$ cat src/rtl/tamagotchi_disp_pkg.sv
// Shared definitions for the Tamagotchi status display: blank code, digit count,
// stat slot indices, scan state encoding and a stat-slot extraction helper.
package tamagotchi_disp_pkg;

    localparam logic [3:0] BLANK_CODE = 4'hF;
    localparam int         NUM_DIGITS = 6;

    localparam logic [2:0] FOOD   = 3'd0;
    localparam logic [2:0] SLEEP  = 3'd1;
    localparam logic [2:0] FUN    = 3'd2;
    localparam logic [2:0] HAPPY  = 3'd3;
    localparam logic [2:0] HEALTH = 3'd4;
    localparam logic [2:0] AUX    = 3'd5;

    typedef enum logic {
        DEAD  = 1'b0,
        DRIVE = 1'b1
    } scan_state_e;

    function automatic logic [2:0] stat_at(input logic [17:0] bus, input logic [2:0] slot);
        case (slot)
            FOOD:    return bus[2:0];
            SLEEP:   return bus[5:3];
            FUN:     return bus[8:6];
            HAPPY:   return bus[11:9];
            HEALTH:  return bus[14:12];
            AUX:     return bus[17:15];
            default: return 3'd0;
        endcase
    endfunction

endpackage

$ cat src/rtl/disp_timebase.sv
// Digit scan timebase: DRIVE/DEAD state, per-state cycle counter and digit index.
// Exposes next-state values so the top can register its outputs on the same edge.
// Optional DISPLAY_SCAN_DIM_EN adds the sub_ph output used for PWM dimming.
module disp_timebase
    import tamagotchi_disp_pkg::*;
#(
    parameter int DRIVE_CYC = 50000,
    parameter int DEAD_CYC  = 500,
    parameter int CW        = 17
) (
    input  logic        clk,
    input  logic        rst,
`ifdef DISPLAY_SCAN_DIM_EN
    output logic [2:0]  sub_ph,
`endif
    output scan_state_e state_nxt,
    output logic [2:0]  idx_nxt,
    output logic        frame_latch,
    output logic        frame_start
);

    scan_state_e   state;
    logic [2:0]    idx;
    logic [CW-1:0] cyc;
    logic [CW-1:0] cyc_nxt;

    always_comb begin
        state_nxt   = state;
        idx_nxt     = idx;
        cyc_nxt     = cyc + 1'b1;
        frame_latch = 1'b0;
        case (state)
            DEAD: begin
                if (cyc == CW'(DEAD_CYC - 1)) begin
                    state_nxt   = DRIVE;
                    cyc_nxt     = '0;
                    frame_latch = (idx == 3'd0);
                end
            end
            DRIVE: begin
                if (cyc == CW'(DRIVE_CYC - 1)) begin
                    state_nxt = DEAD;
                    cyc_nxt   = '0;
                    idx_nxt   = (idx == 3'(NUM_DIGITS - 1)) ? 3'd0 : idx + 3'd1;
                end
            end
            default: begin
                state_nxt = DEAD;
                cyc_nxt   = '0;
            end
        endcase
    end

`ifdef DISPLAY_SCAN_DIM_EN
    assign sub_ph = cyc_nxt[7:5];
`endif

    always_ff @(posedge clk) begin
        if (!rst) begin
            state       <= DEAD;
            idx         <= 3'd0;
            cyc         <= '0;
            frame_start <= 1'b0;
        end else begin
            state       <= state_nxt;
            idx         <= idx_nxt;
            cyc         <= cyc_nxt;
            frame_start <= frame_latch;
        end
    end

endmodule

$ cat src/rtl/display_scan_ctrl.sv
// Six-digit multiplexed status display scheduler: per-frame stat snapshot, low-stat
// alert blinking and focus-page arbitration. Optional DISPLAY_SCAN_DIM_EN adds bright[2:0].
module display_scan_ctrl
    import tamagotchi_disp_pkg::*;
#(
    parameter int DRIVE_CYC    = 50000,
    parameter int DEAD_CYC     = 500,
    parameter int BLINK_FRAMES = 64,
    parameter int ALERT_LVL    = 1
) (
    input  logic        clk,
    input  logic        rst,
    input  logic [17:0] stat_bus,
    input  logic        btn_pulse,
`ifdef DISPLAY_SCAN_DIM_EN
    input  logic [2:0]  bright,
`endif
    output logic [3:0]  digit_val,
    output logic [2:0]  an,
    output logic [2:0]  an1,
    output logic        frame_start,
    output logic        alert,
    output logic [2:0]  page
);

    localparam int MAXC = (DRIVE_CYC > DEAD_CYC) ? DRIVE_CYC : DEAD_CYC;
    // At least 8 bits so cyc[7:5] exists for the dimming comparison.
    localparam int CW   = ($clog2(MAXC) + 1 > 8) ? $clog2(MAXC) + 1 : 8;
    localparam int FW   = $clog2(BLINK_FRAMES) + 1;

    scan_state_e state_nxt;
    logic [2:0]  idx_nxt;
    logic        frame_latch;
`ifdef DISPLAY_SCAN_DIM_EN
    logic [2:0]  sub_ph;
`endif

    disp_timebase #(
        .DRIVE_CYC (DRIVE_CYC),
        .DEAD_CYC  (DEAD_CYC),
        .CW        (CW)
    ) u_timebase (
        .clk         (clk),
        .rst         (rst),
`ifdef DISPLAY_SCAN_DIM_EN
        .sub_ph      (sub_ph),
`endif
        .state_nxt   (state_nxt),
        .idx_nxt     (idx_nxt),
        .frame_latch (frame_latch),
        .frame_start (frame_start)
    );

    logic [17:0]   snap, snap_nxt;
    logic [5:0]    flags, flags_nxt;
    logic          blink_ph, blink_ph_nxt;
    logic [FW-1:0] frame_cnt, frame_cnt_nxt;
    logic          seen, seen_nxt;
    logic [2:0]    pend, pend_nxt;
    logic [2:0]    page_nxt;
    logic [2:0]    sel;
    logic          drive_on;
    logic [3:0]    digit_d;
    logic [2:0]    an_d, an1_d;

    always_comb begin
        snap_nxt      = snap;
        flags_nxt     = flags;
        blink_ph_nxt  = blink_ph;
        frame_cnt_nxt = frame_cnt;
        seen_nxt      = seen;
        page_nxt      = page;
        pend_nxt      = pend;
        if (btn_pulse)
            pend_nxt = (pend == 3'd6) ? 3'd0 : pend + 3'd1;

        // Pending page is sampled before this cycle's button press is counted.
        if (frame_latch) begin
            snap_nxt = stat_bus;
            page_nxt = pend;
            for (int i = 0; i < NUM_DIGITS; i++)
                flags_nxt[i] = (32'(stat_at(stat_bus, 3'(i))) <= 32'(ALERT_LVL));
            frame_cnt_nxt = (frame_cnt == FW'(BLINK_FRAMES - 1)) ? '0 : frame_cnt + 1'b1;
            seen_nxt      = 1'b1;
            if (seen && frame_cnt == '0)
                blink_ph_nxt = ~blink_ph;
        end

        sel      = (page_nxt == 3'd0) ? idx_nxt : page_nxt - 3'd1;
        drive_on = 1'b1;
`ifdef DISPLAY_SCAN_DIM_EN
        drive_on = (sub_ph < bright);
`endif
        digit_d = BLANK_CODE;
        an_d    = 3'b111;
        an1_d   = 3'b111;
        if (state_nxt == DRIVE) begin
            digit_d = (blink_ph_nxt && flags_nxt[sel]) ? BLANK_CODE : {1'b0, stat_at(snap_nxt, sel)};
            if (drive_on) begin
                if (idx_nxt < 3'd3)
                    an_d[idx_nxt[1:0]] = 1'b0;
                else
                    an1_d[2'(idx_nxt - 3'd3)] = 1'b0;
            end
        end
    end

    always_ff @(posedge clk) begin
        if (!rst) begin
            snap      <= '0;
            flags     <= '0;
            blink_ph  <= 1'b0;
            frame_cnt <= '0;
            seen      <= 1'b0;
            pend      <= 3'd0;
            page      <= 3'd0;
            digit_val <= BLANK_CODE;
            an        <= 3'b111;
            an1       <= 3'b111;
            alert     <= 1'b0;
        end else begin
            snap      <= snap_nxt;
            flags     <= flags_nxt;
            blink_ph  <= blink_ph_nxt;
            frame_cnt <= frame_cnt_nxt;
            seen      <= seen_nxt;
            pend      <= pend_nxt;
            page      <= page_nxt;
            digit_val <= digit_d;
            an        <= an_d;
            an1       <= an1_d;
            alert     <= |flags_nxt;
        end
    end

endmodule

$ cat config.mk
export PLATFORM = asap7
export DESIGN_NAME = display_scan_ctrl
export DESIGN_NICKNAME = d
export VERILOG_FILES = /design/src/rtl/tamagotchi_disp_pkg.sv /design/src/rtl/disp_timebase.sv /design/src/rtl/display_scan_ctrl.sv
export SDC_FILE = /design/constraint.sdc
export NUM_CORES = 1
export LEC_CHECK = 0
export ABC_AREA = 1
export BUFFER_PORTS_ARGS = -buffer_cell BUFx2_ASAP7_75t_R
export CAP_MARGIN = 0
export CORE_MARGIN = 1
export CORE_UTILIZATION = 50
export CORNER = WC
export DETAILED_ROUTE_END_ITERATION = 10
export HOLD_SLACK_MARGIN = 15.0
export PLACE_DENSITY = 0.8
export REMOVE_ABC_BUFFERS = 1
export SKIP_LAST_GASP = 1
export SLEW_MARGIN = 20
export SYNTH_ARGS = -nofsm -noshare
export SYNTH_HDL_FRONTEND = slang
export SYNTH_SLANG_ARGS = --single-unit
$ cat constraint.sdc
# times in ps, capacitances in fF
create_clock -name clk -period 790 [get_ports clk]
set_input_delay 39.5 -clock clk [delete_from_list [all_inputs] [get_ports clk]]
set_output_delay 39.5 -clock clk [all_outputs]
set_load 5 [all_outputs]
==> impl_metrics.py, run 1 <==
metrics = {
    "yosys": {
        "synth_cell_types": 31,
        "syn_area_um2": 57.3,
        "synth_async_sr_flop_share": 0,
        "syn_inst": 454,
        "synth_xor_area_frac": 0.0112,
        "synth-compound-area-share": 0.140,
        "synth_comb_area_leader": "simple AND/OR/NAND/NOR gates",
        "synthSimpleGateAreaFrac": 0.409,
        "syn_area_per_cell_um2": 0.126,
        "ys_ff_latch": 72,
        "synthAdderAreaFrac": 0,
        "yosys_most_used_dff": "DFFHQNx1",
        "seq_area_frac_synth": 0.367,
        "ys_warn_count": 1,
    },
    "pwr": {
        "power_density_nw_per_um2": 2660,
        "total_power_uw": 171,
        "p_leak_nw": 864,
        "max-vdd-ir-drop_v": 0.00165,
    },
    "worst_setup_path": {
        "slowest_delay_ps": 112,
        "rr_worst_depth": 13,
        "ff2ff_setup_slack_ps": 98,
        "cp.arrival_ps": 778,
        "worstSetupPathType": "register to register",
        "r2r-end": "digit_val[1]$_SDFF_PP1_",
        "crit_chain": "INVx3 > AND4x2 > NAND3x2 > NOR2x2 > INVx4 > OAI21x1 > AOI21x1 > AOI21x1 > INVx4 > NAND2x2 > OAI21x1 > AOI21x1 > NAND2x1",
        "crit_path_frequent_cell": "AOI21x1",
        "critical_path.max_fanout": 13,
        "slowest_stage": "DFFHQNx1",
        "crit_path_end_kind": "register",
        "worstReg2RegStart": "u_timebase.cyc[8]$_SDFF_PN0_",
        "cp-start-kind": "register",
        "cp.required_ps": 875,
    },
    "timing": {
        "hold_ws_ps": 18.5,
        "relSlewSlack": 0.258,
        "maxSlewViolCount": 0,
        "timing.final.crit_share": 0.876,
        "rsz0062_at_grt": "no",
        "fmax_ghz": 1.44,
        "skew_ps": 5.99,
        "hold_viol_final": 0,
        "worst_slew_pin_slew_ps": 238,
        "period_needed_ps": 692,
        "fin_tns_setup_ps": 0,
        "setup_viol": 0,
    },
    "final_layout": {
        "fill_cells": 571,
        "final_cell_mix": "72 x DFFHQNx1, 60 x NOR2x1, 49 x INVx1",
        "n_antenna_cell": 0,
        "layout_commonest_cell": "DFFHQNx1",
        "syn2layout_area_growth_pct": 12.0,
        "nets": 516,
        "fin_util": 0.573,
        "fin_area_um2": 64.2,
        "drive_above_1_share": 0.286,
    },
    "hold_path": {
        "min_to": "snap[16]$_SDFF_PN0_",
        "hp-start": "stat_bus[16]",
        "hold_depth": 3,
        "hp-class": "primary input to register",
    },
    "grt": {
        "gr-total-overflow": 0,
        "grt_util_all_layers": 0.0726,
        "grt_pass1_vias": 3392,
        "grt_pass1_wl_um": 1540,
        "grt_max_degree": 44,
    },
    "clock_tree": {
        "cts_buffer_depth": 2,
        "cts_hold_buf": 9,
        "cts-root-buf": "BUFx4",
        "path_clk_slew_ps": 35,
        "cts_tree": "done",
        "postCtsSetupBuffers": 0,
        "ctsResizeCount": 0,
        "clk_latency_ps": 92,
        "cts_buffers": 9,
        "cts_max_level": 3,
        "clock-sinks": 72,
    },
    "routing": {
        "wl_um": 911,
        "ant_nets": 0,
        "wl_per_cell_um": 1.58,
        "viasPerCell": 6.19,
        "dr_wl_m3_um": 441,
        "wl_m4_um": 61,
        "drc_errors": 0,
        "detail_route.iter0.violations": 83,
        "drt-pass1-iter-count": 4,
        "wl_m2_um": 386,
        "vias": 3575,
    },
    "flow_run": {
        "maxCapViolations": 0,
    },
    "floorplan": {
        "core_um2": 112,
        "io_pins": 36,
        "die_h_um": 12.7,
        "start_util": 0.511,
        "die_area_um2": 161,
        "die_w_um": 12.7,
        "row_count": 39,
    },
    "placed_design": {
        "port-buffer-count": 35,
        "dpl.hpwl_um": 697,
        "place_congestion": 0.528,
        "placed_area_um2": 60.8,
    },
    "outcome": {
        "status": "finished clean",
    },
}
[worst max-delay path by stage]
| stage | from | endpoint | slack, ps | cells past startpoint |
|---|---|---|---|---|
| 3_5_place_dp | u_timebase.cyc[8]$_SDFF_PN0_ | digit_val[2]$_SDFF_PP1_ | 104 | 13 |
| 4_1_cts | u_timebase.cyc[8]$_SDFF_PN0_ | digit_val[1]$_SDFF_PP1_ | 98 | 13 |
| 5_1_grt | u_timebase.cyc[8]$_SDFF_PN0_ | digit_val[1]$_SDFF_PP1_ | 66 | 13 |
| 6_report | u_timebase.cyc[8]$_SDFF_PN0_ | digit_val[1]$_SDFF_PP1_ | 98 | 13 |
| 3_3_place_gp | u_timebase.cyc[8]$_SDFF_PN0_ | digit_val[1]$_SDFF_PP1_ | 116 | 13 |
| 2_1_floorplan | u_timebase.cyc[8]$_SDFF_PN0_ | digit_val[0]$_SDFF_PP1_ | 90 | 13 |
[power by group]
| group | total, mW | switching [mW] | internal [mW] |
|---|---|---|---|
| registers | 0.0860 | 0.000680 | 0.0851 |
| clock network | 0.0779 | 0.0298 | 0.0481 |
| logic | 0.00675 | 0.00336 | 0.00277 |
| total | 0.171 | 0.0338 | 0.136 |
[layout make-up]
class / instances / area [um2] / area share
Clock buffer: 15 / 2.43 / 0.0380
Clock inverter: 1 / 0.0729 / 0.00114
Inverter: 58 / 2.74 / 0.0427
Multi-Input combinational cell: 306 / 32.1 / 0.500
Sequential cell: 72 / 21.0 / 0.327
Tap cell: 78 / 2.27 / 0.0355
Timing Repair Buffer: 48 / 3.57 / 0.0557
[metrics by stage]
| step | worst slack (ps) | std cells |
|---|---|---|
| floorplan | 90.1 | 436 |
| global placement | 116 | 550 |
| detailed placement | 104 | 550 |
| CTS | 97.8 | 575 |
| global route | 65.5 | 578 |
| finish | 97.7 | 578 |
[cell families after synthesis]
logic type / after synthesis
flops: 72
xor+xnor: 4
simple gates: 225
buf+inv: 76
compound gates: 77
[Yosys cell counts, types with 2 or more instances]
cell type / number / share of area
AND2x2: 37 / 0.057
AND3x1: 21 / 0.032
AND5x1: 2 / 0.0041
AO21x1: 32 / 0.049
AOI21x1: 16 / 0.033
BUFx2: 15 / 0.019
BUFx4f: 2 / 0.0041
DFFHQNx1: 72 / 0.37
INVx1: 49 / 0.037
INVx2: 6 / 0.0061
INVx4: 2 / 0.0031
NAND2x1: 42 / 0.064
NAND2x2: 7 / 0.018
NAND3x1: 27 / 0.076
NAND3x2: 2 / 0.010
NOR2x1: 60 / 0.092
NOR2x2: 8 / 0.020
NOR3x1: 4 / 0.011
OA211x2: 3 / 0.0061
OA21x2: 6 / 0.011
OAI21x1: 18 / 0.037
OR2x2: 2 / 0.0031
OR3x1: 6 / 0.0092
OR4x1: 5 / 0.0089
XOR2x2: 4 / 0.011
[critical path, delay by kind of cell (launching register included)]
kind | cells | cell delay, ps
simple gates | 5 | 224
buf+inv | 3 | 111
flops | 1 | 112
compound gates | 5 | 232
[routing by layer]
| layer | track usage | part of all wire | up-vias |
|---|---|---|---|
| M4 | 0.0244 | 0.067 | 24 |
| M7 | 0 | 0 | - |
| M1 | - | - | 1531 |
| M5 | 0.0202 | 0.024 | 0 |
| M2 | 0.171 | 0.42 | 1889 |
| M3 | 0.140 | 0.48 | 131 |
| M6 | 0 | 0 | 0 |
[state kept, by name, summed over array words and instances, names as in the netlist]
register,cells
alert,1
an1,3
snap,18
frame_cnt,7
u_timebase.state,1
u_timebase.idx,3
seen,1
u_timebase.frame_start,1
page,3
an,3
u_timebase.cyc,17
flags,6
digit_val,4
blink_ph,1
pend,3
Note: power is estimated with default switching activity, not from simulation.
==> run 2: changes to the inputs <==
CORE_ASPECT_RATIO = 1.4   (was default)
==> impl_metrics.py, run 2 (same netlist as run 1, synthesis figures left out) <==
metrics = {
    "outcome": {
        "status": "finished clean",
    },
    "clock_tree": {
        "path_clk_slew_ps": 36,
        "cts-root-buf": "BUFx4",
        "cts_max_level": 3,
        "cts_buffers": 9,
        "cts_buffer_depth": 2,
        "cts_tree": "done",
        "clk_latency_ps": 93,
        "clock-sinks": 72,
        "ctsResizeCount": 0,
    },
    "final_layout": {
        "fin_area_um2": 65.2,
        "top_register": "snap",
        "drive_above_1_share": 0.296,
        "nets": 523,
        "syn2layout_area_growth_pct": 13.9,
        "n_antenna_cell": 0,
        "largest_reg_flops": 18,
        "fill_cells": 567,
        "fin_util": 0.582,
        "reg_top3": "snap (18), u_timebase.cyc (17), frame_cnt (7)",
        "final_cell_mix": "72 x DFFHQNx1, 60 x NOR2x1, 55 x BUFx2",
        "stdcell_count": 599,
        "layout_commonest_cell": "DFFHQNx1",
    },
    "routing": {
        "ant_nets": 0,
        "detail_route.iter0.violations": 85,
        "dr_wl_m3_um": 484,
        "drt-pass1-iter-count": 3,
        "drc_errors": 0,
        "wl_per_cell_um": 1.54,
        "wl_um": 921,
        "vias": 3617,
        "wl_m2_um": 344,
        "viasPerCell": 6.04,
        "wl_m4_um": 56,
    },
    "worst_setup_path": {
        "slowest_delay_ps": 113,
        "crit_path_end_kind": "register",
        "slowest_stage": "DFFHQNx1",
        "critical_path.max_fanout": 13,
        "crit_buf_inv": 3,
        "crit_chain": "INVx3 > AND4x2 > NAND3x2 > NOR2x2 > INVx4 > OAI21x1 > AOI21x1 > AOI21x1 > BUFx2 > NAND3x1 > NAND3x1 > NOR2x1 > NAND2x1",
        "crit_family": "simple AND/OR/NAND/NOR gates",
        "cp.required_ps": 861,
        "cp-start-kind": "register",
        "worstSetupPathType": "register to register",
        "cp.arrival_ps": 761,
    },
    "timing": {
        "worst_slew_pin_slew_ps": 243,
        "maxSlewViolCount": 0,
        "skew_ps": 6.76,
        "hold_ws_ps": 17.5,
        "timing.final.crit_share": 0.873,
        "hold_viol_final": 0,
        "setup_viol": 0,
        "fmax_ghz": 1.45,
        "period_needed_ps": 690,
        "rsz0062_at_grt": "no",
        "relSlewSlack": 0.241,
        "fin_tns_setup_ps": 0,
    },
    "grt": {
        "grt_util_all_layers": 0.0744,
        "grt_pass1_wl_um": 1560,
        "gr-total-overflow": 0,
        "grt_max_degree": 37,
        "grt_pass1_vias": 3598,
    },
    "pwr": {
        "max-vdd-ir-drop_v": 0.00100,
        "pwr-share-seq": 0.485,
        "combPwrFrac": 0.040,
        "switching_share": 0.192,
        "p_leak_nw": 874,
        "clkPwrFrac": 0.474,
        "power_density_nw_per_um2": 2720,
        "p_sw_uw": 34.0,
        "p_int_uw": 142,
    },
    "floorplan": {
        "die_area_um2": 162,
        "io_pins": 36,
        "die_h_um": 14.7,
        "die_w_um": 11.0,
        "row_count": 46,
        "start_util": 0.511,
        "core_um2": 112,
    },
    "placed_design": {
        "place_congestion": 0.544,
        "dp.cells": 565,
        "port-buffer-count": 35,
        "dpl.hpwl_um": 720,
        "placed_area_um2": 61.2,
    },
    "hold_path": {
        "hp-class": "primary input to register",
    },
    "flow_run": {
        "maxCapViolations": 0,
    },
}
run 2: worst paths after layout:
path	start	endpoint	slack, ps	depth (start not counted)
setup reg to reg	u_timebase.cyc[8]$_SDFF_PN0_	digit_val[2]$_SDFF_PP1_	100	13
setup / recovery	u_timebase.cyc[8]$_SDFF_PN0_	digit_val[2]$_SDFF_PP1_	100	13
hold / removal	stat_bus[11]	flags[3]$_SDFF_PN0_	18	4
hold reg to reg	frame_cnt[6]$_SDFFE_PN0P_	frame_cnt[6]$_SDFFE_PN0P_	76	1
run 2: repair_timing:
item / CTS / global route
setup buffers: 0 / 0
endpoints found under the hold margin: 15 / 9
setup endpoints to repair: 0 / 0
hold buffers: 9 / 9
run 2: layout make-up:
cell class / instances / area, um2 / share of cell area
repair buffers: 55 / 4.01 / 0.0615
multi-input cells: 306 / 32.1 / 0.492
well taps: 92 / 2.68 / 0.0411
clock buffers: 16 / 2.73 / 0.0418
flip-flops and latches: 72 / 21.0 / 0.322
inverters: 58 / 2.74 / 0.0420
run 2: worst reg2reg max path, stage delays in order, from the launching register on:
cell and delay [ps]:
DFFHQNx1 113, INVx3 30, AND4x2 70, NAND3x2 40, NOR2x2 64, INVx4 30
OAI21x1 54, AOI21x1 33, AOI21x1 38, BUFx2 85, NAND3x1 33, NAND3x1 34
NOR2x1 24, NAND2x1 20
run 2: power by group through the flow:
stage	clock (mW)	combinational, mW	sequential, mW
floorplan	0	0.00316	0.0893
global placement	0	0.00593	0.0894
detailed placement	0	0.00596	0.0894
CTS	0.0843	0.00658	0.0860
global route	0.0870	0.00757	0.0859
finish	0.0841	0.00716	0.0860
run 2: metal layers:
metal,part of all wire,up-vias,GRT usage
M3,0.53,117,0.158
M4,0.061,29,0.0203
M1,-,1545,-
M6,0,0,0
M5,0.038,0,0.0336
M2,0.37,1926,0.150
M7,0,-,0
run 2: stage by stage:
stage / power [mW] / setup WS [ps]
floorplan: 0.0925 / 90.1
detailed placement: 0.0953 / 108
CTS: 0.177 / 102
global route: 0.181 / 71.0
global placement: 0.0953 / 123
finish: 0.177 / 100
==> run 3: changes to the inputs <==
ABC_AREA = default   (was 1)
CORE_MARGIN = 2   (was 1)
PLACE_DENSITY = 0.81   (was 0.8)
==> impl_metrics.py, run 3 <==
metrics = {
    "timing": {
        "worst_slew_pin_slew_ps": 141,
        "setup_viol": 0,
        "period_needed_ps": 742,
        "hold_viol_final": 0,
        "timing.final.crit_share": 0.939,
        "maxSlewViolCount": 0,
        "relSlewSlack": 0.560,
        "skew_ps": 6.53,
        "rsz0062_at_grt": "no",
        "fmax_ghz": 1.35,
    },
    "yosys": {
        "synth_xor_area_frac": 0.0279,
        "synthSimpleGateAreaFrac": 0.341,
        "syn_inst": 403,
        "synth_async_sr_flop_share": 0,
        "seq_area_frac_synth": 0.406,
        "syn_area_um2": 51.8,
        "synth-compound-area-share": 0.161,
        "ys_ff_latch": 72,
        "yosys_most_used_dff": "DFFHQNx1",
        "synth_area_leaders": "DFFHQNx1 41%, NAND2x1 6.4%, AND2x2 5.9%",
        "synth_cell_types": 32,
        "synth_top_area_share": 0.406,
        "ys_warn_count": 1,
        "synthAdderAreaFrac": 0,
        "netlist_top_cells_count": "72 x DFFHQNx1, 38 x NAND2x1, 36 x INVx1",
        "yosysMostFrequentCell": "DFFHQNx1",
        "syn_area_per_cell_um2": 0.128,
        "yosys.area.top_type": "DFFHQNx1",
        "synth_comb_area_leader": "simple AND/OR/NAND/NOR gates",
    },
    "final_layout": {
        "fin_area_um2": 59.6,
        "layout_commonest_cell": "DFFHQNx1",
        "top_register": "snap",
        "syn2layout_area_growth_pct": 15.1,
        "n_antenna_cell": 0,
        "nets": 472,
        "final_cell_mix": "72 x DFFHQNx1, 58 x BUFx2, 38 x NAND2x1",
        "stdcell_count": 542,
        "largest_reg_flops": 18,
        "drive_above_1_share": 0.373,
        "reg_top3": "snap (18), u_timebase.cyc (17), frame_cnt (7)",
    },
    "worst_setup_path": {
        "worstReg2RegStart": "u_timebase.cyc[6]$_SDFF_PN0_",
        "r2r-end": "digit_val[1]$_SDFF_PP1_",
        "crit_path_end_kind": "register",
        "cp.required_ps": 880,
        "rr_worst_depth": 9,
        "cp.arrival_ps": 831,
        "ff2ff_setup_slack_ps": 48,
        "worstSetupPathType": "register to register",
        "cp-start-kind": "register",
        "critPathLaunch": "u_timebase.cyc[6]$_SDFF_PN0_",
        "critical_path.max_fanout": 14,
    },
    "routing": {
        "ant_nets": 0,
        "drc_errors": 0,
        "drt-pass1-iter-count": 3,
        "wl_um": 987,
        "detail_route.iter0.violations": 146,
        "vias": 3632,
        "viasPerCell": 6.70,
        "wl_per_cell_um": 1.82,
    },
    "pwr": {
        "p_leak_nw": 849,
        "power_density_nw_per_um2": 2880,
        "max-vdd-ir-drop_v": 0.00134,
    },
    "clock_tree": {
        "path_clk_slew_ps": 37,
        "cts_buffers": 9,
        "cts-root-buf": "BUFx4",
        "postCtsSetupBuffers": 0,
        "cts_buffer_depth": 2,
        "cts_tree": "done",
        "clk_latency_ps": 93,
        "ctsResizeCount": 0,
        "cts_max_level": 3,
        "clock-sinks": 72,
    },
    "placed_design": {
        "place_congestion": 0.612,
        "dp.cells": 504,
        "placed_area_um2": 55.3,
        "port-buffer-count": 35,
        "dpl.hpwl_um": 743,
    },
    "flow_run": {
        "maxCapViolations": 0,
    },
    "floorplan": {
        "die_w_um": 12.6,
        "io_pins": 36,
        "die_area_um2": 202,
        "row_count": 43,
        "die_h_um": 16.0,
        "core_um2": 99.1,
        "start_util": 0.523,
    },
    "grt": {
        "gr-total-overflow": 0,
        "grt_pass1_vias": 3497,
        "grt_util_all_layers": 0.0596,
        "grt_max_degree": 49,
        "grt_pass1_wl_um": 1600,
    },
    "hold_path": {
        "min_to": "snap[8]$_SDFF_PN0_",
        "hp-class": "primary input to register",
        "hold_depth": 3,
        "hp-start": "stat_bus[8]",
    },
    "outcome": {
        "status": "finished clean",
    },
}
[run 3: cell count changes in the layout (fill, tap and decap cells not counted), sizes merged, moves of 8 or more]
cell,previous run,this run
NOR2,68,9
NAND3,29,1
OR3,6,34
AO21,32,10
INV,58,37
OR2,2,15
OA21,6,18
NAND2,49,38
AOI21,16,7
OA211,3,12
AND3,21,29
[run 3: worst max-delay path, stage by stage, from the launching register on]
cell and delay, ps:
DFFHQNx1 108, OR4x1 79, OR5x1 124, NOR3x1 77
BUFx2 90, AND3x1 53, XNOR2x2 57, OR2x2 36
OA31x2 50, OR4x1 60
[run 3: kinds of logic after synthesis]
| logic type | Yosys count |
|---|---|
| xor+xnor | 9 |
| simple gates | 192 |
| compound gates | 71 |
| flops | 72 |
| buf+inv | 59 |
[run 3: layout make-up]
class | instances | area, um2
Timing Repair Buffer | 60 | 4.58
Multi-Input combinational cell | 272 | 27.4
Clock buffer | 15 | 2.43
Clock inverter | 1 | 0.0729
Inverter | 36 | 1.57
Tap cell | 86 | 2.51
Fill cell | 506 | 39.5
Sequential cell | 72 | 21.0
[run 3: routing by layer]
metal	GRT usage	share of wire	routed length, um
M5	0.0225	0.033	33
M3	0.130	0.54	534
M6	0	0	0
M4	0.0170	0.061	60
M2	0.118	0.36	358
M7	0	0	0
[run 3: worst max path at each step]
stage	end	slack (ps)	cells after the start
floorplan	digit_val[1]$_SDFF_PP1_	-6	9
global placement	digit_val[1]$_SDFF_PP1_	70	9
detailed placement	digit_val[1]$_SDFF_PP1_	56	9
CTS	digit_val[1]$_SDFF_PP1_	50	9
global route	digit_val[1]$_SDFF_PP1_	28	9
finish	digit_val[1]$_SDFF_PP1_	48	9
[run 3: timing repair]
item,CTS,global route
setup endpoints to repair,0,0
hold buffers,19,1
endpoints found under the hold margin,25,11
[run 3: stage by stage]
| stage | hold WS [ps] | utilization | power [mW] | TNS (ps) | setup slack [ps] |
|---|---|---|---|---|---|
| after floorplan | 42.4 | - | 0.0923 | -6.43 | -6.43 |
| after global placement | 93.8 | 0.558 | 0.0952 | 0 | 70.4 |
| after detailed placement | 94.6 | 0.558 | 0.0952 | 0 | 56.3 |
| after CTS | 20.7 | 0.597 | 0.172 | 0 | 49.6 |
| after global routing | 17.1 | 0.602 | 0.175 | 0 | 28.0 |
| final | 21.3 | 0.602 | 0.172 | 0 | 48.3 |
[run 3: report_power, final]
part | leakage (nW) | switching (mW) | internal, mW
sequential | 190 | 0.000755 | 0.0851
combinational | 611 | 0.00321 | 0.00367
clock | 48.0 | 0.0299 | 0.0481
